The PDK used here is ASAP7 with modified .lib files: the timing, capacitance and power values were changed, while the .lef, .gds and wire RC files are unchanged. All results below are for the modified .lib, and differ from what the original PDK gives.

<file path="src/rtl/updi_rx_pkg.sv">
`default_nettype none
// ============================================================================
// Module   : updi_rx_pkg
// Purpose  : Shared types, constants and the character classifier for the
//            UPDI receive-side deframer.
// Contents : updi_rx_state_t  - link state (WAIT_SYNCH / ACTIVE / ERROR)
//            updi_rx_class_t  - per-character classification result
//            UPDI_SYNCH_CHAR, UPDI_BREAK_FRAME, raw character field positions
//            updi_rx_classify - priority classifier for a raw 12-bit character
// Revision : 1.0 - initial release
// ============================================================================
package updi_rx_pkg;

  typedef enum logic [1:0] {
    WAIT_SYNCH = 2'd0,
    ACTIVE     = 2'd1,
    ERROR      = 2'd2
  } updi_rx_state_t;

  typedef enum logic [1:0] {
    CLS_BREAK     = 2'd0,
    CLS_FRAME_ERR = 2'd1,
    CLS_PARITY    = 2'd2,
    CLS_VALID     = 2'd3
  } updi_rx_class_t;

  localparam logic [7:0]  UPDI_SYNCH_CHAR  = 8'h55;
  localparam logic [11:0] UPDI_BREAK_FRAME = 12'h000;

  localparam int START_BIT  = 0;
  localparam int DATA_LSB   = 1;
  localparam int DATA_MSB   = 8;
  localparam int PARITY_BIT = 9;
  localparam int STOP_LSB   = 10;
  localparam int STOP_MSB   = 11;

  // BREAK beats framing, framing beats parity: an all-zero character would
  // otherwise look like a stop-bit error.
  function automatic updi_rx_class_t updi_rx_classify(input logic [11:0] f);
    updi_rx_class_t c;
    if (f == UPDI_BREAK_FRAME) begin
      c = CLS_BREAK;
    end else if (f[START_BIT] || (f[STOP_MSB:STOP_LSB] != 2'b11)) begin
      c = CLS_FRAME_ERR;
    end else if (^f[PARITY_BIT:DATA_LSB]) begin
      c = CLS_PARITY;
    end else begin
      c = CLS_VALID;
    end
    return c;
  endfunction

endpackage
`default_nettype wire

</file>
<file path="src/rtl/updi_rx_fifo.sv">
`default_nettype none
// ============================================================================
// Module   : updi_rx_fifo
// Purpose  : Synchronous byte FIFO with flush for the UPDI receive path.
// Ports    : clk, rst      - clock, synchronous active-high reset
//            i_push/i_push_data - write strobe and byte
//            i_pop         - read strobe (ignored when empty)
//            i_flush       - empty the FIFO; wins over push and pop
//            o_data        - head byte (0 when empty)
//            o_full/o_empty - occupancy flags
// Revision : 1.0 - initial release
// ============================================================================
module updi_rx_fifo #(
  parameter int FIFO_DEPTH = 4
) (
  input  logic       clk,
  input  logic       rst,
  input  logic       i_push,
  input  logic [7:0] i_push_data,
  input  logic       i_pop,
  input  logic       i_flush,
  output logic [7:0] o_data,
  output logic       o_full,
  output logic       o_empty
);

  localparam int PTR_W = (FIFO_DEPTH > 1) ? $clog2(FIFO_DEPTH) : 1;
  localparam int CNT_W = $clog2(FIFO_DEPTH) + 1;

  logic [7:0]       r_mem [FIFO_DEPTH];
  logic [PTR_W-1:0] r_wr_ptr;
  logic [PTR_W-1:0] r_rd_ptr;
  logic [CNT_W-1:0] r_count;

  logic w_do_pop;
  logic w_do_push;

  assign o_empty   = (r_count == '0);
  assign o_full    = (r_count == CNT_W'(FIFO_DEPTH));
  assign w_do_pop  = i_pop && !o_empty;
  // A pop in the same cycle frees the slot, so a full FIFO can still accept.
  assign w_do_push = i_push && (!o_full || w_do_pop);

  // Masking keeps the head at zero whenever nothing is stored.
  assign o_data = o_empty ? 8'h00 : r_mem[r_rd_ptr];

  always_ff @(posedge clk) begin
    if (w_do_push && !i_flush && !rst) begin
      r_mem[r_wr_ptr] <= i_push_data;
    end
  end

  // Depth is a power of two, so pointers wrap by natural overflow.
  always_ff @(posedge clk) begin
    if (rst || i_flush) begin
      r_wr_ptr <= '0;
      r_rd_ptr <= '0;
      r_count  <= '0;
    end else begin
      if (w_do_push) begin
        r_wr_ptr <= r_wr_ptr + 1'b1;
      end
      if (w_do_pop) begin
        r_rd_ptr <= r_rd_ptr + 1'b1;
      end
      if (w_do_push && !w_do_pop) begin
        r_count <= r_count + 1'b1;
      end else if (!w_do_push && w_do_pop) begin
        r_count <= r_count - 1'b1;
      end
    end
  end

endmodule
`default_nettype wire

</file>
<file path="src/rtl/updi_rx_deframer.sv">
`default_nettype none
// ============================================================================
// Module   : updi_rx_deframer
// Purpose  : UPDI receive character deframer. Classifies raw 12-bit UART
//            characters (BREAK / frame error / parity error / valid), runs
//            the link state machine and buffers data bytes for the datalink.
// Ports    : clk, rst                 - clock, synchronous active-high reset
//            frm_valid, frm_data      - character strobe and raw character
//            byte_valid, byte_data, byte_ready - consumer byte stream
//            link_active              - link state is ACTIVE
//            synch_seen, break_det    - one-cycle event pulses
//            err_parity, err_frame, err_overrun - one-cycle error pulses
//            err_cnt                  - saturating error count
// Config   : UPDI_RX_ERRCNT_EN - when defined, err_cnt counts error pulses
//            and saturates; when undefined err_cnt is tied to zero.
// Revision : 1.0 - initial release
// ============================================================================
module updi_rx_deframer
  import updi_rx_pkg::*;
#(
  parameter int FIFO_DEPTH = 4,
  parameter int ERRCNT_W   = 8
) (
  input  logic                clk,
  input  logic                rst,
  input  logic                frm_valid,
  input  logic [11:0]         frm_data,
  output logic                byte_valid,
  output logic [7:0]          byte_data,
  input  logic                byte_ready,
  output logic                link_active,
  output logic                synch_seen,
  output logic                break_det,
  output logic                err_parity,
  output logic                err_frame,
  output logic                err_overrun,
  output logic [ERRCNT_W-1:0] err_cnt
);

  updi_rx_state_t r_state;
  updi_rx_state_t w_state_next;
  updi_rx_class_t w_class;

  logic       w_push;
  logic       w_pop;
  logic       w_flush;
  logic       w_full;
  logic       w_empty;
  logic [7:0] w_rx_byte;

  logic w_synch;
  logic w_break;
  logic w_parity;
  logic w_frame;
  logic w_overrun;

  assign w_class   = updi_rx_classify(frm_data);
  assign w_rx_byte = frm_data[DATA_MSB:DATA_LSB];
  assign w_pop     = !w_empty && byte_ready;

  always_comb begin
    w_state_next = r_state;
    w_push       = 1'b0;
    w_flush      = 1'b0;
    w_synch      = 1'b0;
    w_break      = 1'b0;
    w_parity     = 1'b0;
    w_frame      = 1'b0;
    w_overrun    = 1'b0;
    if (frm_valid) begin
      if (w_class == CLS_BREAK) begin
        w_flush      = 1'b1;
        w_break      = 1'b1;
        w_state_next = WAIT_SYNCH;
      end else begin
        case (r_state)
          WAIT_SYNCH: begin
            if (w_class == CLS_VALID && w_rx_byte == UPDI_SYNCH_CHAR) begin
              w_synch      = 1'b1;
              w_state_next = ACTIVE;
            end
          end
          ACTIVE: begin
            case (w_class)
              CLS_VALID: begin
                if (w_full && !w_pop) begin
                  w_overrun    = 1'b1;
                  w_flush      = 1'b1;
                  w_state_next = ERROR;
                end else begin
                  w_push = 1'b1;
                end
              end
              CLS_PARITY: begin
                w_parity     = 1'b1;
                w_flush      = 1'b1;
                w_state_next = ERROR;
              end
              CLS_FRAME_ERR: begin
                w_frame      = 1'b1;
                w_flush      = 1'b1;
                w_state_next = ERROR;
              end
              default: ;
            endcase
          end
          default: ;
        endcase
      end
    end
  end

  always_ff @(posedge clk) begin
    if (rst) begin
      r_state     <= WAIT_SYNCH;
      synch_seen  <= 1'b0;
      break_det   <= 1'b0;
      err_parity  <= 1'b0;
      err_frame   <= 1'b0;
      err_overrun <= 1'b0;
    end else begin
      r_state     <= w_state_next;
      synch_seen  <= w_synch;
      break_det   <= w_break;
      err_parity  <= w_parity;
      err_frame   <= w_frame;
      err_overrun <= w_overrun;
    end
  end

  assign link_active = (r_state == ACTIVE);

`ifdef UPDI_RX_ERRCNT_EN
  logic [ERRCNT_W-1:0] r_err_cnt;
  logic                w_err_evt;

  assign w_err_evt = w_parity || w_frame || w_overrun;

  always_ff @(posedge clk) begin
    if (rst) begin
      r_err_cnt <= '0;
    end else if (w_err_evt && (r_err_cnt != '1)) begin
      r_err_cnt <= r_err_cnt + 1'b1;
    end
  end

  assign err_cnt = r_err_cnt;
`else
  assign err_cnt = '0;
`endif

  updi_rx_fifo #(
    .FIFO_DEPTH (FIFO_DEPTH)
  ) u_fifo (
    .clk         (clk),
    .rst         (rst),
    .i_push      (w_push),
    .i_push_data (w_rx_byte),
    .i_pop       (w_pop),
    .i_flush     (w_flush),
    .o_data      (byte_data),
    .o_full      (w_full),
    .o_empty     (w_empty)
  );

  assign byte_valid = !w_empty;

endmodule
`default_nettype wire

</file>
<file path="config.mk">
export PLATFORM = asap7
export DESIGN_NAME = updi_rx_deframer
export DESIGN_NICKNAME = d
export VERILOG_FILES = /design/src/rtl/updi_rx_pkg.sv /design/src/rtl/updi_rx_fifo.sv /design/src/rtl/updi_rx_deframer.sv
export SDC_FILE = /design/constraint.sdc
export NUM_CORES = 1
export LEC_CHECK = 0
export ABC_AREA = 1
export BUFFER_PORTS_ARGS = -buffer_cell BUFx2_ASAP7_75t_R
export CAP_MARGIN = 30
export CORE_MARGIN = 1.2
export CORE_UTILIZATION = 30
export CORNER = WC
export CTS_CLUSTER_SIZE = 20
export DETAILED_ROUTE_END_ITERATION = 7
export PLACE_DENSITY = 0.54
export SLEW_MARGIN = 20
export SYNTH_ARGS = -nofsm -noshare
export SYNTH_HDL_FRONTEND = slang
export SYNTH_HIERARCHICAL = 1
export SYNTH_MINIMUM_KEEP_SIZE = 0
export SYNTH_SLANG_ARGS = --single-unit
export TNS_END_PERCENT = 100
export WC_NLDM_LIB_FILES = /design/modified/asap7sc7p5t_AO_RVT_SS_nldm_211120.lib /design/modified/asap7sc7p5t_INVBUF_RVT_SS_nldm_220122.lib /design/modified/asap7sc7p5t_OA_RVT_SS_nldm_211120.lib /design/modified/asap7sc7p5t_SIMPLE_RVT_SS_nldm_211120.lib /design/modified/asap7sc7p5t_SEQ_RVT_SS_nldm_220123.lib
</file>
<file path="constraint.sdc">
# times in ps, capacitances in fF
create_clock -name clk -period 2080 [get_ports clk]
set_input_delay 416 -clock clk [delete_from_list [all_inputs] [get_ports clk]]
set_output_delay 416 -clock clk [all_outputs]
set_load 1 [all_outputs]
</file>
<file path="asap7_excerpts/config.mk">
# From asap7/config.mk (excerpt)
# A value set with ?= is a default, which the design's own settings replace.
export DONT_USE_CELLS          = *x1p*_ASAP7* *xp*_ASAP7*
export DONT_USE_CELLS          += SDF* ICG*
export MIN_ROUTING_LAYER       ?= M2
export MIN_CLK_ROUTING_LAYER   ?= M4
export MAX_ROUTING_LAYER       ?= M7
</file>
<file path="asap7_excerpts/tech.lef">
# From asap7/lef/asap7_tech_1x_201209.lef (excerpt)
LAYER M2
  TYPE ROUTING ;
  DIRECTION HORIZONTAL ;
  WIDTH 0.018 ;
  PITCH 0.045 0.036 ;
END M2
LAYER M3
  TYPE ROUTING ;
  DIRECTION VERTICAL ;
  PITCH 0.036 ;
  WIDTH 0.018 ;
END M3
LAYER M4
  TYPE ROUTING ;
  DIRECTION HORIZONTAL ;
  PITCH 0.048 ;
  WIDTH 0.024 ;
END M4
LAYER M5
  TYPE ROUTING ;
  DIRECTION VERTICAL ;
  PITCH 0.048 ;
  WIDTH 0.024 ;
END M5
LAYER M6
  TYPE ROUTING ;
  DIRECTION HORIZONTAL ;
  PITCH 0.064 ;
  WIDTH 0.032 ;
END M6
LAYER M7
  TYPE ROUTING ;
  DIRECTION VERTICAL ;
  PITCH 0.064 ;
  WIDTH 0.032 ;
  TYPE ROUTING ;
  DIRECTION VERTICAL ;
END M7
# From asap7/lef/asap7sc7p5t_28_R_1x_220121a.lef (excerpt)
SITE asap7sc7p5t
  CLASS CORE ;
  SIZE 0.054 BY 0.270 ;
END asap7sc7p5t
</file>
<file path="asap7_excerpts/setRC.tcl">
# From asap7/setRC.tcl (excerpt)
# Resistance in kohm and capacitance in fF, per um of wire. Final timing uses extracted values instead.
set_layer_rc -layer M2 -resistance 4.62311E-02 -capacitance 1.84542E-01
set_layer_rc -layer M3 -resistance 3.63251E-02 -capacitance 1.53955E-01
set_layer_rc -layer M4 -resistance 2.03083E-02 -capacitance 1.89434E-01
set_layer_rc -layer M5 -resistance 1.93005E-02 -capacitance 1.71593E-01
set_layer_rc -layer M6 -resistance 1.18619E-02 -capacitance 1.76146E-01
set_layer_rc -layer M7 -resistance 1.25311E-02 -capacitance 1.47030E-01
set_wire_rc -signal -resistance 3.23151E-02 -capacitance 1.73323E-01
set_wire_rc -clock -resistance 5.13971E-02 -capacitance 1.44549E-01
</file>
<file path="asap7_excerpts/modified/cells.lib">
/* modified .lib: these are not the original PDK's values */
/* Excerpt of the modified library that the flow read. It holds, for a selection of cell families,
   the type with the most total area after synthesis of the first run. Some cells of the worst setup
   path after layout of the first run are included. Some of that path's arcs have their delay table,
   with only the index points near the path's slews and loads. Of an arc's conditions, only those
   that set its delay on the path are kept. Further tables are examples, with their first few index
   points only. Units and nominal conditions, the same in each file, are given once. Other cells,
   attributes and tables are omitted. */
/* /design/modified/asap7sc7p5t_AO_RVT_SS_nldm_211120.lib (modified) */
library (asap7sc7p5t_AO_RVT_SS_nldm_211120) {
  delay_model : table_lookup;
  capacitive_load_unit (1,ff);
  leakage_power_unit : "1pW";
  time_unit : "1ps";
  voltage_unit : "1V";
  nom_voltage : 0.63;
  lu_table_template (delay_template_7x7_x1) {
    variable_1 : input_net_transition;
    variable_2 : total_output_net_capacitance;
  }
  power_lut_template (power_template_7x7_x1) {
    variable_1 : input_transition_time;
    variable_2 : total_output_net_capacitance;
  }
  cell (AOI21x1_ASAP7_75t_R) {
    area : 0.11664;
    leakage_power () {
      value : 2604.63;
    }
    pin (Y) {
      direction : output;
      function : "(!A1 * !B) + (!A2 * !B)";
      max_capacitance : 23.04;
      timing () {
        related_pin : "A1";
        timing_sense : negative_unate;
        timing_type : combinational;
        cell_rise (delay_template_7x7_x1) {
          index_1 ("5, 10");
          index_2 ("0.36, 0.72");
          values ( \
            "16.3805, 19.7237", \
            "17.9974, 21.3649" \
          );
        }
      }
      internal_power () {
        related_pin : "B";
        when : "(!A1 * !A2)";
        rise_power (power_template_7x7_x1) {
          index_1 ("5, 10, 20");
          index_2 ("0.36, 0.72");
          values ( \
            "0.122398, 0.123896", \
            "0.120288, 0.121083", \
            "0.117854, 0.118636" \
          );
        }
      }
    }
    pin (A1) {
      direction : input;
      capacitance : 0.947094;
      rise_capacitance : 0.939145;
      fall_capacitance : 0.947094;
    }
    pin (A2) {
      direction : input;
      capacitance : 0.814524;
      rise_capacitance : 0.814524;
      fall_capacitance : 0.812455;
    }
    pin (B) {
      direction : input;
      capacitance : 0.981042;
      rise_capacitance : 0.981042;
      fall_capacitance : 0.979101;
    }
  }
}
/* /design/modified/asap7sc7p5t_INVBUF_RVT_SS_nldm_220122.lib (modified) */
library (asap7sc7p5t_INVBUF_RVT_SS_nldm_211120) {
  lu_table_template (delay_template_7x7_x1) {
    variable_1 : input_net_transition;
    variable_2 : total_output_net_capacitance;
  }
  cell (BUFx2_ASAP7_75t_R) {
    area : 0.0729;
    leakage_power () {
      value : 3602.07;
    }
    pin (Y) {
      direction : output;
      function : "A";
      max_capacitance : 92.16;
      timing () {
        related_pin : "A";
        timing_sense : positive_unate;
        timing_type : combinational;
        cell_rise (delay_template_7x7_x1) {
          index_1 ("10, 20, 40, 80");
          index_2 ("5.76, 11.52");
          values ( \
            "71.2532, 103.714", \
            "77.573, 109.907", \
            "89.3967, 121.585", \
            "107.505, 139.921" \
          );
        }
        cell_fall (delay_template_7x7_x1) {
          index_1 ("20, 40");
          index_2 ("1.44, 2.88");
          values ( \
            "57.018, 65.0601", \
            "69.1813, 77.2367" \
          );
        }
      }
    }
    pin (A) {
      direction : input;
      capacitance : 0.54702;
      rise_capacitance : 0.54702;
      fall_capacitance : 0.546885;
    }
  }
  cell (INVx1_ASAP7_75t_R) {
    area : 0.04374;
    leakage_power () {
      value : 1237.53;
    }
    pin (Y) {
      direction : output;
      function : "!A";
      max_capacitance : 46.08;
      timing () {
        related_pin : "A";
        timing_sense : negative_unate;
        timing_type : combinational;
        cell_fall (delay_template_7x7_x1) {
          index_1 ("40, 80, 160, 320");
          index_2 ("5.76, 11.52");
          values ( \
            "62.3866, 100.134", \
            "83.4278, 121.528", \
            "115.154, 162.921", \
            "158.618, 226.241" \
          );
        }
      }
    }
    pin (A) {
      direction : input;
      capacitance : 0.694519;
      rise_capacitance : 0.694519;
      fall_capacitance : 0.693734;
    }
  }
}
/* /design/modified/asap7sc7p5t_OA_RVT_SS_nldm_211120.lib (modified) */
library (asap7sc7p5t_OA_RVT_SS_nldm_211120) {
  lu_table_template (delay_template_7x7_x1) {
    variable_1 : input_net_transition;
    variable_2 : total_output_net_capacitance;
  }
  cell (OA21x2_ASAP7_75t_R) {
    area : 0.10206;
    leakage_power () {
      value : 3444.04;
    }
    pin (Y) {
      direction : output;
      function : "(A1 * B) + (A2 * B)";
      max_capacitance : 92.16;
      timing () {
        related_pin : "A2";
        timing_sense : positive_unate;
        timing_type : combinational;
        cell_fall (delay_template_7x7_x1) {
          index_1 ("160, 320");
          index_2 ("1.44, 2.88, 5.76");
          values ( \
            "129.072, 139.7, 156.533", \
            "162.21, 173.943, 191.938" \
          );
        }
      }
      timing () {
        related_pin : "B";
        timing_sense : positive_unate;
        timing_type : combinational;
        when : "(A1 * !A2)";
        cell_fall (delay_template_7x7_x1) {
          index_1 ("10, 20, 40");
          index_2 ("1.44, 2.88, 5.76");
          values ( \
            "48.7567, 56.967, 71.1153", \
            "55.5961, 63.8147, 77.9825", \
            "68.2925, 76.589, 90.9206" \
          );
        }
      }
    }
    pin (A1) {
      direction : input;
      capacitance : 0.446314;
      rise_capacitance : 0.442248;
      fall_capacitance : 0.446314;
    }
    pin (A2) {
      direction : input;
      capacitance : 0.472344;
      rise_capacitance : 0.472344;
      fall_capacitance : 0.471666;
    }
    pin (B) {
      direction : input;
      capacitance : 0.462499;
      rise_capacitance : 0.462499;
      fall_capacitance : 0.457226;
    }
  }
}
/* /design/modified/asap7sc7p5t_SIMPLE_RVT_SS_nldm_211120.lib (modified) */
library (asap7sc7p5t_SIMPLE_RVT_SS_nldm_211120) {
  lu_table_template (delay_template_7x7_x1) {
    variable_1 : input_net_transition;
    variable_2 : total_output_net_capacitance;
  }
  power_lut_template (power_template_7x7_x1) {
    variable_1 : input_transition_time;
    variable_2 : total_output_net_capacitance;
  }
  cell (AND3x1_ASAP7_75t_R) {
    area : 0.08748;
    leakage_power () {
      value : 3121.15;
    }
    pin (Y) {
      direction : output;
      function : "(A * B * C)";
      max_capacitance : 46.08;
      timing () {
        related_pin : "A";
        timing_sense : positive_unate;
        timing_type : combinational;
        cell_rise (delay_template_7x7_x1) {
          index_1 ("5, 10");
          index_2 ("0.72, 1.44");
          values ( \
            "40.7774, 48.1954", \
            "42.3166, 49.6909" \
          );
        }
      }
    }
    pin (A) {
      direction : input;
      capacitance : 0.471854;
      rise_capacitance : 0.47046;
      fall_capacitance : 0.471854;
    }
    pin (B) {
      direction : input;
      capacitance : 0.439574;
      rise_capacitance : 0.439574;
      fall_capacitance : 0.431706;
    }
    pin (C) {
      direction : input;
      capacitance : 0.438895;
      rise_capacitance : 0.438895;
      fall_capacitance : 0.429506;
    }
  }
  cell (FAx1_ASAP7_75t_R) {
    area : 0.20412;
    leakage_power () {
      value : 4541.03;
    }
    pin (CON) {
      direction : output;
      function : "(!A * !B) + (!A * !CI) + (!B * !CI)";
      max_capacitance : 46.08;
      timing () {
        related_pin : "A";
        timing_sense : negative_unate;
        timing_type : combinational;
        cell_rise (delay_template_7x7_x1) {
          index_1 ("5, 10, 20");
          index_2 ("0.72, 1.44, 2.88");
          values ( \
            "31.0558, 40.9908, 60.694", \
            "32.8699, 42.8353, 62.5857", \
            "36.0742, 46.0751, 65.8069" \
          );
        }
      }
    }
    pin (SN) {
      direction : output;
      function : "(A * B * !CI) + (A * !B * CI) + (!A * B * CI) + (!A * !B * !CI)";
      max_capacitance : 46.08;
    }
    pin (A) {
      direction : input;
      capacitance : 1.49646;
      rise_capacitance : 1.49646;
      fall_capacitance : 1.49353;
    }
    pin (B) {
      direction : input;
      capacitance : 1.6374;
      rise_capacitance : 1.63649;
      fall_capacitance : 1.6374;
    }
    pin (CI) {
      direction : input;
      capacitance : 1.24253;
      rise_capacitance : 1.23843;
      fall_capacitance : 1.24253;
    }
  }
  cell (NAND2x1_ASAP7_75t_R) {
    area : 0.08748;
    leakage_power () {
      value : 1183.08;
    }
    pin (Y) {
      direction : output;
      function : "(!A) + (!B)";
      max_capacitance : 46.08;
      timing () {
        related_pin : "A";
        timing_sense : negative_unate;
        timing_type : combinational;
        cell_rise (delay_template_7x7_x1) {
          index_1 ("5, 10");
          index_2 ("0.72, 1.44");
          values ( \
            "23.701, 31.2163", \
            "26.3044, 33.8842" \
          );
        }
      }
    }
    pin (A) {
      direction : input;
      capacitance : 1.08213;
      rise_capacitance : 1.08213;
      fall_capacitance : 1.04413;
    }
    pin (B) {
      direction : input;
      capacitance : 1.0816;
      rise_capacitance : 1.08149;
      fall_capacitance : 1.0816;
    }
  }
  cell (NOR2x1_ASAP7_75t_R) {
    area : 0.08748;
    leakage_power () {
      value : 1785.34;
    }
    pin (Y) {
      direction : output;
      function : "(!A * !B)";
      max_capacitance : 46.08;
      timing () {
        related_pin : "B";
        timing_sense : negative_unate;
        timing_type : combinational;
        cell_fall (delay_template_7x7_x1) {
          index_1 ("10, 20, 40");
          index_2 ("0.72, 1.44");
          values ( \
            "12.2163, 16.0614", \
            "15.9231, 19.8594", \
            "21.2156, 26.5758" \
          );
        }
      }
      internal_power () {
        related_pin : "B";
        rise_power (power_template_7x7_x1) {
          index_1 ("5, 10");
          index_2 ("0.72, 1.44, 2.88");
          values ( \
            "0.17011, 0.172586, 0.173945", \
            "0.165549, 0.168519, 0.171003" \
          );
        }
      }
    }
    pin (A) {
      direction : input;
      capacitance : 0.836782;
      rise_capacitance : 0.812652;
      fall_capacitance : 0.836782;
    }
    pin (B) {
      direction : input;
      capacitance : 0.850532;
      rise_capacitance : 0.850532;
      fall_capacitance : 0.848999;
    }
  }
  cell (TIELOx1_ASAP7_75t_R) {
    area : 0.04374;
    leakage_power () {
      value : 3.25338;
    }
    pin (L) {
      direction : output;
      function : "0";
    }
  }
  cell (XOR2x2_ASAP7_75t_R) {
    area : 0.16038;
    leakage_power () {
      value : 3587.77;
    }
    pin (Y) {
      direction : output;
      function : "(A * !B) + (!A * B)";
      max_capacitance : 92.16;
      timing () {
        related_pin : "A";
        timing_sense : positive_unate;
        timing_type : combinational;
        when : "!B";
        cell_rise (delay_template_7x7_x1) {
          index_1 ("5, 10");
          index_2 ("1.44, 2.88");
          values ( \
            "32.7206, 38.7684", \
            "34.1634, 40.1983" \
          );
        }
      }
    }
    pin (A) {
      direction : input;
      capacitance : 1.00823;
      rise_capacitance : 0.932373;
      fall_capacitance : 1.00823;
    }
    pin (B) {
      direction : input;
      capacitance : 1.07238;
      rise_capacitance : 1.07238;
      fall_capacitance : 1.06285;
    }
  }
}
/* /design/modified/asap7sc7p5t_SEQ_RVT_SS_nldm_220123.lib (modified) */
library (asap7sc7p5t_SEQ_RVT_SS_nldm_220123) {
  lu_table_template (delay_template_7x7) {
    variable_1 : input_net_transition;
    variable_2 : total_output_net_capacitance;
  }
  power_lut_template (passive_power_template_7x1) {
    variable_1 : input_transition_time;
  }
  cell (DFFHQNx1_ASAP7_75t_R) {
    area : 0.2916;
    leakage_power () {
      value : 3935.3;
    }
    pin (QN) {
      direction : output;
      function : "IQN";
      max_capacitance : 46.08;
      timing () {
        related_pin : "CLK";
        timing_sense : non_unate;
        timing_type : rising_edge;
        cell_rise (delay_template_7x7) {
          index_1 ("40, 80");
          index_2 ("0.72, 1.44, 2.88");
          values ( \
            "99.8508, 109.236, 124.627", \
            "112.557, 121.979, 137.374" \
          );
        }
      }
    }
    pin (CLK) {
      direction : input;
      capacitance : 0.379642;
      rise_capacitance : 0.379582;
      fall_capacitance : 0.379642;
      internal_power () {
        when : "(!D * !QN)";
        fall_power (passive_power_template_7x1) {
          index_1 ("5, 10");
          values ( \
            "0.379094, 0.377327" \
          );
        }
      }
    }
    pin (D) {
      direction : input;
      capacitance : 0.446017;
      rise_capacitance : 0.446017;
      fall_capacitance : 0.440858;
    }
    ff (IQN,IQNN) {
      clocked_on : "CLK";
      next_state : "!D";
    }
  }
}
</file>
# results with the modified .lib
# Cells and area after synthesis of the first run, for the excerpt's cell types
[synth_cells_by_type]
columns = ["lib_cell", "n", "total_area_um2"]
rows = [
  ["DFFHQNx1", 48, 13.997],
  ["NOR2x1", 69, 6.036],
  ["AOI21x1", 39, 4.549],
  ["OA21x2", 34, 3.470],
  ["AND3x1", 36, 3.149],
  ["INVx1", 70, 3.062],
  ["BUFx2", 16, 1.166],
  ["XOR2x2", 3, 0.481],
  ["NAND2x1", 3, 0.262],
  ["FAx1", 1, 0.204],
  ["TIELOx1", 1, 0.044],
  ["types not in the excerpt (16)", 65, 8.544],
  ["all cells", 385, 44.965],
]

# Cell delays on the worst setup path of the routed design of the first run
# Loads are pin plus wire capacitance. Wire resistance can move a delay away from a plain table lookup.
[layout_launch]
kind = "reg-to-output"
launch_clock_arrival_ps = 151.7
[layout_arcs]
columns = ["lib_cell", "pins", "edges", "input_wire_delay_ps", "in_slew_ps", "fanout", "load_fF", "arc_delay_ps"]
rows = [
  ["DFFHQNx1", "CLK to QN", "rise to rise", 0.0, 61.7, 1, 0.58, 104.9],
  ["BUFx2", "A to Y", "rise to rise", 0.0, 31.0, 17, 11.13, 113.0],
  ["INVx1", "A to Y", "rise to fall", 1.7, 152.6, 16, 10.46, 149.6],
  ["OA21x2", "A2 to Y", "fall to fall", 1.7, 192.1, 1, 0.51, 128.7],
  ["OA21x2", "B to Y", "fall to fall", 0.0, 36.9, 1, 1.43, 66.2],
  ["NOR2x1", "A to Y", "fall to rise", 0.2, 38.5, 1, 1.17, 26.2],
  ["NOR2x1", "B to Y", "rise to fall", 0.2, 29.7, 1, 0.74, 18.6],
  ["BUFx2", "A to Y", "fall to fall", 0.1, 38.2, 1, 1.22, 66.8],
]
[layout_path_end]
t_arrival_ps = 829.7
required_time_ps = 1664.0
slack_ps = 834.3

# results with the modified .lib
==> impl_metrics.json, run 1 <==
{
  "synthMostInstantiatedCell": "INVx1",
  "whs_ps": 126,
  "tritoncts": "done",
  "fin_cells": 501,
  "switchingPower_uw": 10.4,
  "final-seq-area_sq_um": 14.0,
  "status": "complete, no violations",
  "pwr-share-clk_pct": 27.3,
  "antenna-diode-count": 0,
  "critPathMaxStageDelay_ps": 150,
  "async_flop_share_pct": 0,
  "avgSynthCellArea_sq_um": 0.117,
  "drt.antenna.violating_nets": 0,
  "grt_usage_pct": 4.69,
  "path_clk_slew_ps": 69,
  "crit_family": "buffers and inverters",
  "crit_fanout": 17,
  "synth_cells": 385,
  "dp.cells": 493,
  "slew_headroom_pct": 25.9,
  "drive_above_1_share_pct": 26.4,
  "drt-m2-wl_um": 378,
  "grt_pass1_wl_um": 1290,
  "power_frac_comb_pct": 19.5,
  "m3WireLength_um": 332,
  "std_cell_rows": 44,
  "yosysTopAreaCell": "DFFHQNx1",
  "cts_hold_buf": 0,
  "synthToLayoutAreaGrowth_pct": 9.60,
  "syn_area_sq_um": 45.0,
  "dr_wl_m4_um": 54,
  "cts_made_buffers": 5,
  "report.final.slew_viol_count": 0,
  "startpoint_type": "flip-flop",
  "synth.yosys.seq_area_share_pct": 31.1,
  "synth_common_cells": "70 x INVx1, 69 x NOR2x1, 48 x DFFHQNx1",
  "gp_congestion": 0.547,
  "fmax_mhz": 803,
  "p_leak_uw": 0.936,
  "finalHoldViolations": 0,
  "worstPathCellList": "BUFx2 > INVx1 > OA21x2 > OA21x2 > NOR2x1 > NOR2x1 > BUFx2",
  "portBuffers": 30,
  "netlist_top_cells_area": "DFFHQNx1 31%, NOR2x1 13%, AOI21x1 10%",
  "power_density_mw_per_mm2": 724,
  "finalClockSkew_ps": 8.30,
  "ys_seq_elements": 48,
  "die_area_sq_um": 214,
  "htreeDepth": 2,
  "cp.required_ps": 1664,
  "cts_resized": 0,
  "cts_root_buffer": "BUFx4",
  "p_total_uw": 35.7,
  "fill_cells": 715,
  "wl_per_cell_um": 1.57,
  "tightestPinTransition_ps": 237,
  "yosys_warnings": 33,
  "cp_slowest_cell": "INVx1",
  "clk_latency_ps": 152,
  "ys.flop_type": "DFFHQNx1",
  "cp.arrival_ps": 830,
  "io_pins": 39,
  "vias": 2899,
  "synth_top_area_share_pct": 31.1,
  "gr-total-overflow": 0,
  "end_kind": "output pin",
  "die_w_um": 14.6,
  "grt_max_degree": 25,
  "rsz0062_at_grt": "no",
  "numClockSinks": 48,
  "crit_type": "reg -> out",
  "irDropWorstVdd_mv": 0.204,
  "tns_ps": 0,
  "p_int_uw": 24.3,
  "grt_pass1_vias": 2708,
  "period_share_pct": 59.9,
  "pwr-share-seq_pct": 53.1,
  "sw_frac_of_total_pct": 29.2,
  "final_nets": 429,
  "crit_buf_inv": 3,
  "die_h_um": 14.6,
  "dpl.hpwl_um": 614,
  "period_minus_slack_ps": 1246,
  "drt_iter0_drc": 64,
  "route.detailed.drc": 0,
  "core-area_sq_um": 144,
  "multi_input_area_sq_um": 25.5,
  "dr.pass1.iters": 3,
  "setup_viol": 0,
  "cts_setup_buffers": 0,
  "maxCapViolCount": 0,
  "ys_types": 27,
  "initial_core_util_pct": 31.2,
  "clock_tree.buffer_depth": 2,
  "final_core_util_pct": 34.1,
  "wl_um": 785,
  "hold_class": "reg -> reg",
  "via_per_inst": 5.79
}
## sequential cells by signal, indices dropped and copies added (netlist names), named ones only
register,count
u_fifo/r_mem,32
u_fifo/r_count,3
r_state,2
u_fifo/r_rd_ptr,2
u_fifo/r_wr_ptr,2
break_det,1
err_frame,1
err_overrun,1
err_parity,1
synch_seen,1
## per-stage QoR
| step | cell area, sq um | worst slack [ps] |
|---|---|---|
| 6_report | 49.3 | 834 |
| 5_1_grt | 49.3 | 775 |
| 4_1_cts | 49.3 | 815 |
| 3_5_place_dp | 48.5 | 860 |
| 3_3_place_gp | 48.5 | 868 |
| 2_1_floorplan | 45.3 | 989 |
## per-layer routing
| layer | vias up | share of wire, % | GRT usage, % |
|---|---|---|---|
| M1 | 1246 | - | - |
| M2 | 1529 | 48 | 11.7 |
| M3 | 110 | 42 | 8.37 |
| M4 | 14 | 6.9 | 1.33 |
| M5 | 0 | 2.4 | 1.53 |
| M6 | 0 | 0 | 0 |
| M7 | - | 0 | 0 |
## kinds of logic (layout without fill, tap and decap cells)
kind of cell,count (synthesis),after routing,share of synthesized area [%]
XOR/XNOR,6,6,2.17
other,1,8,0.0973
flip-flops,48,48,31.1
adder cells (fa/ha/maj),1,1,0.454
AO/OA/AOI/OAI,77,77,18.7
AND/OR/NAND/NOR,152,152,35.4
buffers and inverters,100,121,12.1
## layout by cell type (no fill, tap or decap), types with 2 or more instances in the layout
cell type	instances
BUFx4	5
OA21x2	34
BUFx2	34
NOR2x2	11
NAND2x1	3
XOR2x2	3
TIELOx1	8
AND4x1	10
NOR3x2	3
INVx3	2
NOR3x1	15
AO21x1	3
AND2x2	3
INVx1	70
NOR2x1	69
INVx2	9
AND3x1	36
XNOR2x2	2
DFFHQNx1	48
AOI21x1	39
## layout make-up
class	instances	area share, %
Clock buffer	7	1.48
Inverter	80	7.46
Clock inverter	1	0.118
Timing Repair Buffer	33	4.88
Sequential cell	48	28.4
Tap cell	88	5.21
Tie cell	8	0.710
Multi-Input combinational cell	236	51.7
## path summary, 6_finish.rpt
path,slack (ps),cells past startpoint,end,start
worst min-delay path,126,3,u_fifo/r_mem[2][2]$_DFFE_PP_,u_fifo/r_mem[2][2]$_DFFE_PP_
worst max-delay path,834,7,byte_data[5],flip-flop
worst min register to register,126,3,u_fifo/r_mem[2][2]$_DFFE_PP_,u_fifo/r_mem[2][2]$_DFFE_PP_
worst max register to register,1125,15,u_fifo/r_count[2]$_SDFFE_PP0P_,u_fifo/r_count[2]$_SDFFE_PP0P_
## worst reg2reg max path: stages, from the launching register on
cell	delay [ps]
DFFHQNx1	154
INVx1	79
NOR3x2	79
OA21x2	120
NOR3x2	32
AND3x1	63
INVx1	40
AOI21x1	57
INVx2	50
NOR2x1	58
FAx1	56
INVx1	42
AOI21x1	40
NOR2x1	25
NOR2x1	22
NOR3x1	21
## power groups by stage
stage	combinational, uW	sequential, uW	clock (uW)
finish	6.98	19.0	9.75
global route	7.43	19.0	10.7
CTS	7.01	19.0	10.1
detailed placement	7.00	19.7	0
global placement	6.93	19.7	0
floorplan	6.08	19.7	0
Note: power is estimated with default switching activity, not from simulation.
==> inputs of run 2 (changes only) <==
Clock period 2080 ps to 1170 ps, I/O delays scaled along.
# results with the modified .lib
==> run 2 against run 1 <==
Against the previous run: design area is 0.24% higher; total power is 80% higher; non-clock buffer count stayed put; global-route usage hardly changed; sequential power is 77% higher; die area stayed put; first-iteration DRC count is 47% lower; critical path type is now reg -> reg; highest routed layer unchanged.
==> impl_metrics.json, run 2 (synthesis gave the netlist of run 1 again) <==
{
  "rsz0062_at_grt": "no",
  "cts_setup_buffers": 0,
  "gp_congestion": 0.536,
  "finalHoldViolations": 0,
  "cts_made_buffers": 5,
  "finalClockSkew_ps": 10.7,
  "worstPathCellList": "INVx1 > NOR3x2 > OA21x2 > NOR3x2 > AND3x1 > INVx1 > AOI21x1 > INVx2 > NOR2x1 > FAx1 > INVx1 > AOI21x1 > NOR2x1 > NOR2x1 > NOR3x1",
  "dr_wl_m4_um": 55,
  "numClockSinks": 48,
  "hold_class": "in -> reg",
  "crit_type": "reg -> reg",
  "regMostFlops": "u_fifo/r_mem",
  "power_density_mw_per_mm2": 1300,
  "period_share_pct": 80.7,
  "portBuffers": 30,
  "period_minus_slack_ps": 944,
  "cts_root_buffer": "BUFx4",
  "p_leak_uw": 0.943,
  "cts_hold_buf": 0,
  "dpl.hpwl_um": 624,
  "largest_reg_flops": 32,
  "wl_um": 803,
  "grt_pass1_vias": 2757,
  "vias": 2955,
  "drt-m2-wl_um": 373,
  "critPathMaxStageDelay_ps": 155,
  "cts_resized": 0,
  "layout_commonest_cell": "INVx1",
  "startpoint_type": "flip-flop",
  "end_kind": "flip-flop",
  "fmax_mhz": 1060,
  "slew_headroom_pct": 28.5,
  "cp.arrival_ps": 1082,
  "crit_fanout": 12,
  "die_area_sq_um": 214,
  "antenna-diode-count": 0,
  "m3WireLength_um": 357,
  "whs_ps": 119,
  "synthToLayoutAreaGrowth_pct": 9.86,
  "layout_common_cells": "71 x INVx1, 69 x NOR2x1, 48 x DFFHQNx1",
  "via_per_inst": 5.90,
  "tritoncts": "done",
  "crit_family": "simple AND/OR/NAND/NOR gates",
  "die_h_um": 14.6,
  "drive_above_1_share_pct": 26.2,
  "setup_viol": 0,
  "tightestPinTransition_ps": 229,
  "path_clk_slew_ps": 68,
  "htreeDepth": 2,
  "cp_slowest_cell": "DFFHQNx1",
  "grt_max_degree": 25,
  "tns_ps": 0,
  "wl_per_cell_um": 1.60,
  "drt.antenna.violating_nets": 0,
  "initial_core_util_pct": 31.2,
  "grt_pass1_wl_um": 1300,
  "cp.required_ps": 1308,
  "io_pins": 39,
  "worst_slack_ps": 226,
  "clk_latency_ps": 156,
  "fill_cells": 702,
  "report.final.slew_viol_count": 0,
  "clock_tree.buffer_depth": 2,
  "top_layer_used": "M5",
  "post-place-ws_ps": 136,
  "irDropWorstVdd_mv": 0.393,
  "crit_buf_inv": 4,
  "die_w_um": 14.6,
  "gr-total-overflow": 0,
  "maxCapViolCount": 0,
  "dr.pass1.iters": 2,
  "status": "complete, no violations",
  "final_nets": 429,
  "core-area_sq_um": 144,
  "reg_top3": "u_fifo/r_mem (32), u_fifo/r_count (3)",
  "drt_iter0_drc": 34,
  "grt_usage_pct": 4.73,
  "std_cell_rows": 44,
  "route.detailed.drc": 0
}
run 2: cell count changes in the layout (fill, tap and decap cells not counted), sizes merged:
cell and change:
INV +1, BUF -1
run 2: layer usage:
layer | global-route usage (%) | up-vias
M2 | 11.6 | 1587
M4 | 1.50 | 13
M6 | 0 | 0
M1 | - | 1245
M3 | 8.61 | 110
M7 | 0 | -
M5 | 1.35 | 0
run 2: worst reg2reg max path, delay by kind of cell (launching register included):
family                     cells  stage delay [ps]
DFF                            1              155
buffers and inverters          4              206
adders and majority gates      1               55
AOI/OAI and AO/OA              3              218
and+or+nand+nor                7              293
run 2: worst paths after layout:
check / slack [ps] / cells past startpoint / from / end
worst max register to register: 226 / 15 / u_fifo/r_count[2]$_SDFFE_PP0P_ / u_fifo/r_count[2]$_SDFFE_PP0P_
worst min-delay path: 119 / 2 / rst / r_state[1]$_SDFFE_PP0P_
worst min register to register: 126 / 3 / u_fifo/r_mem[1][1]$_DFFE_PP_ / u_fifo/r_mem[1][1]$_DFFE_PP_
worst max-delay path: 226 / 15 / u_fifo/r_count[2]$_SDFFE_PP0P_ / u_fifo/r_count[2]$_SDFFE_PP0P_
run 2: power breakdown:
part / switching (uW) / leakage (uW) / internal, uW
Combinational: 7.01 / 0.764 / 4.08
Clock: 11.9 / 0.0284 / 6.89
Sequential: 0.307 / 0.151 / 33.1
Total: 19.2 / 0.943 / 44.1
run 2: area by class of cell:
class | count | area [sq um] | area share (%)
inverter | 80 | 3.67 | 7.44
tap | 88 | 2.57 | 5.19
clock buffer | 6 | 0.773 | 1.56
clock inverter | 2 | 0.102 | 0.207
tie | 8 | 0.350 | 0.708
multi-input combinational | 236 | 25.5 | 51.6
sequential | 48 | 14.0 | 28.3
timing repair buffer | 33 | 2.43 | 4.93
run 2: metrics by stage:
step	std cells	util, %	instance area (sq um)	power (uW)
after floorplan	392	-	45.3	45.1
after global placement	493	33.6	48.5	46.7
after detailed placement	493	33.6	48.5	46.9
after CTS	501	34.2	49.4	64.9
after global routing	501	34.2	49.4	66.7
final	501	34.2	49.4	64.2
==> inputs of run 3 (changes only) <==
Settings changed: ABC_AREA 1 to 0, PLACE_DENSITY 0.54 to 0.57.
Clock period 1170 ps to 780 ps, I/O delays scaled along.
# results with the modified .lib
==> run 3 against run 2 <==
Against the previous run: the flow now finishes with violations (negative setup slack); combinational power is 20% lower; hold slack got worse by 68 ps; sequential cell count did not move; clock skew down 1.5 ps; design area down 4.0%; critical path depth decreased by 10.
==> impl_metrics.json, run 3 <==
{
  "status": "finished, violations left",
  "violations": "negative setup slack",
  "grt_pass1_wl_um": 1280,
  "reg_top3": "u_fifo/r_mem (32), u_fifo/r_count (3)",
  "largest_reg_flops": 32,
  "yosys_warnings": 33,
  "r2r-start": "u_fifo/r_count[1]$_SDFFE_PP0P_",
  "worst_slack_ps": -38.6,
  "p_leak_uw": 1.17,
  "cts_made_buffers": 5,
  "yosysTopAreaCell": "DFFHQNx1",
  "drt.antenna.violating_nets": 0,
  "irDropWorstVdd_mv": 1.06,
  "synth_common_cells": "52 x INVx1, 48 x DFFHQNx1, 25 x AND3x1",
  "dpl.hpwl_um": 613,
  "drive_above_1_share_pct": 46.6,
  "rr_worst_depth": 13,
  "r2r-end": "u_fifo/r_mem[1][0]$_DFFE_PP_",
  "power_density_mw_per_mm2": 1760,
  "vias": 2829,
  "end_kind": "output pin",
  "initial_core_util_pct": 30.9,
  "synthMostInstantiatedCell": "INVx1",
  "layout_common_cells": "53 x BUFx2, 50 x INVx1, 46 x DFFHQNx1",
  "async_flop_share_pct": 0,
  "path_clk_slew_ps": 66,
  "clock_tree.buffer_depth": 2,
  "gp_congestion": 0.548,
  "core-area_sq_um": 124,
  "route.detailed.drc": 0,
  "placedInstanceArea_sq_um": 44.1,
  "synth.yosys.seq_area_share_pct": 36.5,
  "synth_top_area_share_pct": 36.5,
  "reg2reg_slack_ps": -29,
  "crit_fanout": 8,
  "slew_headroom_pct": 38.4,
  "clk_latency_ps": 152,
  "startpoint_type": "flip-flop",
  "portBuffers": 30,
  "avgSynthCellArea_sq_um": 0.122,
  "fmax_mhz": 1220,
  "tritoncts": "done",
  "layout_commonest_cell": "BUFx2",
  "grt_pass1_vias": 2678,
  "period_minus_slack_ps": 819,
  "numClockSinks": 48,
  "post-place-ws_ps": -270,
  "cts_root_buffer": "BUFx4",
  "cp.required_ps": 624,
  "antenna-diode-count": 0,
  "htreeDepth": 2,
  "period_share_pct": 105,
  "crit_type": "reg -> out",
  "rsz0062_at_grt": "yes",
  "gr-total-overflow": 0,
  "synthToLayoutAreaGrowth_pct": 23.5,
  "ys_types": 35,
  "ys.flop_type": "DFFHQNx1",
  "via_per_inst": 6.07,
  "wl_um": 824,
  "syn_area_sq_um": 38.4,
  "ys_seq_elements": 48,
  "finalHoldViolations": 0,
  "drt_iter0_drc": 101,
  "synth_cells": 315,
  "dr.pass1.iters": 4,
  "cp.arrival_ps": 663,
  "final_nets": 400,
  "grt_max_degree": 33,
  "whs_ps": 50.5,
  "setup_viol": 40,
  "report.final.slew_viol_count": 0,
  "cts_hold_buf": 0,
  "io_pins": 39,
  "hold_class": "in -> reg",
  "grt_usage_pct": 5.16,
  "die_h_um": 13.7,
  "regMostFlops": "u_fifo/r_mem",
  "maxCapViolCount": 0,
  "std_cell_rows": 41,
  "crit_end": "byte_data[6]",
  "finalClockSkew_ps": 9.24,
  "die_w_um": 13.7,
  "die_area_sq_um": 188,
  "wl_per_cell_um": 1.77,
  "netlist_top_cells_area": "DFFHQNx1 36%, OA211x2 6.1%, INVx1 5.9%",
  "design_area_sq_um": 47.4,
  "tightestPinTransition_ps": 197
}
[run 3: cell count changes in the layout (fill, tap and decap cells not counted), moves of 18 or more]
cell     before  now
OA211x2       0   20
OA21x2       34   16
BUFx2        31   53
INVx1        71   50
AOI21x1      39    2
NOR2x1       69    5
[run 3: layer usage]
| layer | wire length [um] | track usage (%) | share of wire (%) | vias up |
|---|---|---|---|---|
| M1 | - | - | - | 1175 |
| M2 | 354 | 11.6 | 43 | 1491 |
| M3 | 388 | 10.4 | 47 | 140 |
| M4 | 62 | 1.95 | 7.5 | 23 |
| M5 | 18 | 1.05 | 2.2 | 0 |
| M6 | 0 | 0 | 0 | 0 |
| M7 | 0 | 0 | 0 | - |
[run 3: logic make-up (layout without fill, tap and decap cells)]
family                   count (synthesis)  in the layout  synth area share [%]
other                                    1              8                 0.114
AND/OR/NAND/NOR                         98             98                  24.0
AO/OA/AOI/OAI                           76             76                  21.2
XOR/XNOR                                11             11                  4.60
flip-flops                              48             48                  36.5
adder cells (fa/ha/maj)                  1              1                 0.532
buffers and inverters                   80            142                  13.1
[run 3: worst max-delay path: stages (launching register included)]
cell	delay [ps]
DFFHQNx2	153
BUFx12f	81
NAND2x1	25
OA211x2	107
OA21x2	82
BUFx3	56
[run 3: worst min-delay path by stage]
stage,end,slack [ps],depth (start not counted),startpoint
floorplan,synch_seen$_SDFF_PP0_,104,1,r_state[0]$_SDFFE_PP0P_
global placement,synch_seen$_SDFF_PP0_,111,1,r_state[0]$_SDFFE_PP0P_
detailed placement,synch_seen$_SDFF_PP0_,110,1,r_state[0]$_SDFFE_PP0P_
CTS,r_state[1]$_SDFFE_PP0P_,49,2,rst
global route,r_state[1]$_SDFFE_PP0P_,51,2,rst
finish,r_state[1]$_SDFFE_PP0P_,51,2,rst
[run 3: final cells by class]
| cell class | count | area, sq um |
|---|---|---|
| multi-input cells | 186 | 19.9 |
| clock buffers | 6 | 0.656 |
| fillers | 655 | 76.9 |
| well taps | 82 | 2.39 |
| tie cells | 8 | 0.350 |
| clock inverters | 2 | 0.131 |
| inverters | 54 | 2.45 |
| flip-flops and latches | 48 | 14.0 |
| repair buffers | 80 | 7.51 |
[run 3: metrics by stage]
stage	TNS [ps]	util (%)	power, uW	std cells
floorplan	-4335	-	55.8	322
global placement	-8588	35.3	58.7	446
detailed placement	-8974	35.5	58.7	448
CTS	-1107	37.3	84.1	460
global route	-1965	38.1	85.8	466
finish	-948	38.1	83.6	466
[run 3: repair_timing]
action | in CTS | in global routing
resized for setup | 27 | 20
setup endpoints to repair | 43 | 44
pin swaps | 26 | 22
gates cloned | 0 | 2
setup buffers | 4 | 4
[run 3: power by group]
group / internal [uW] / switching, uW
logic: 3.93 / 4.65
registers: 47.9 / 0.00342
clock network: 8.70 / 17.3
total: 60.5 / 21.9
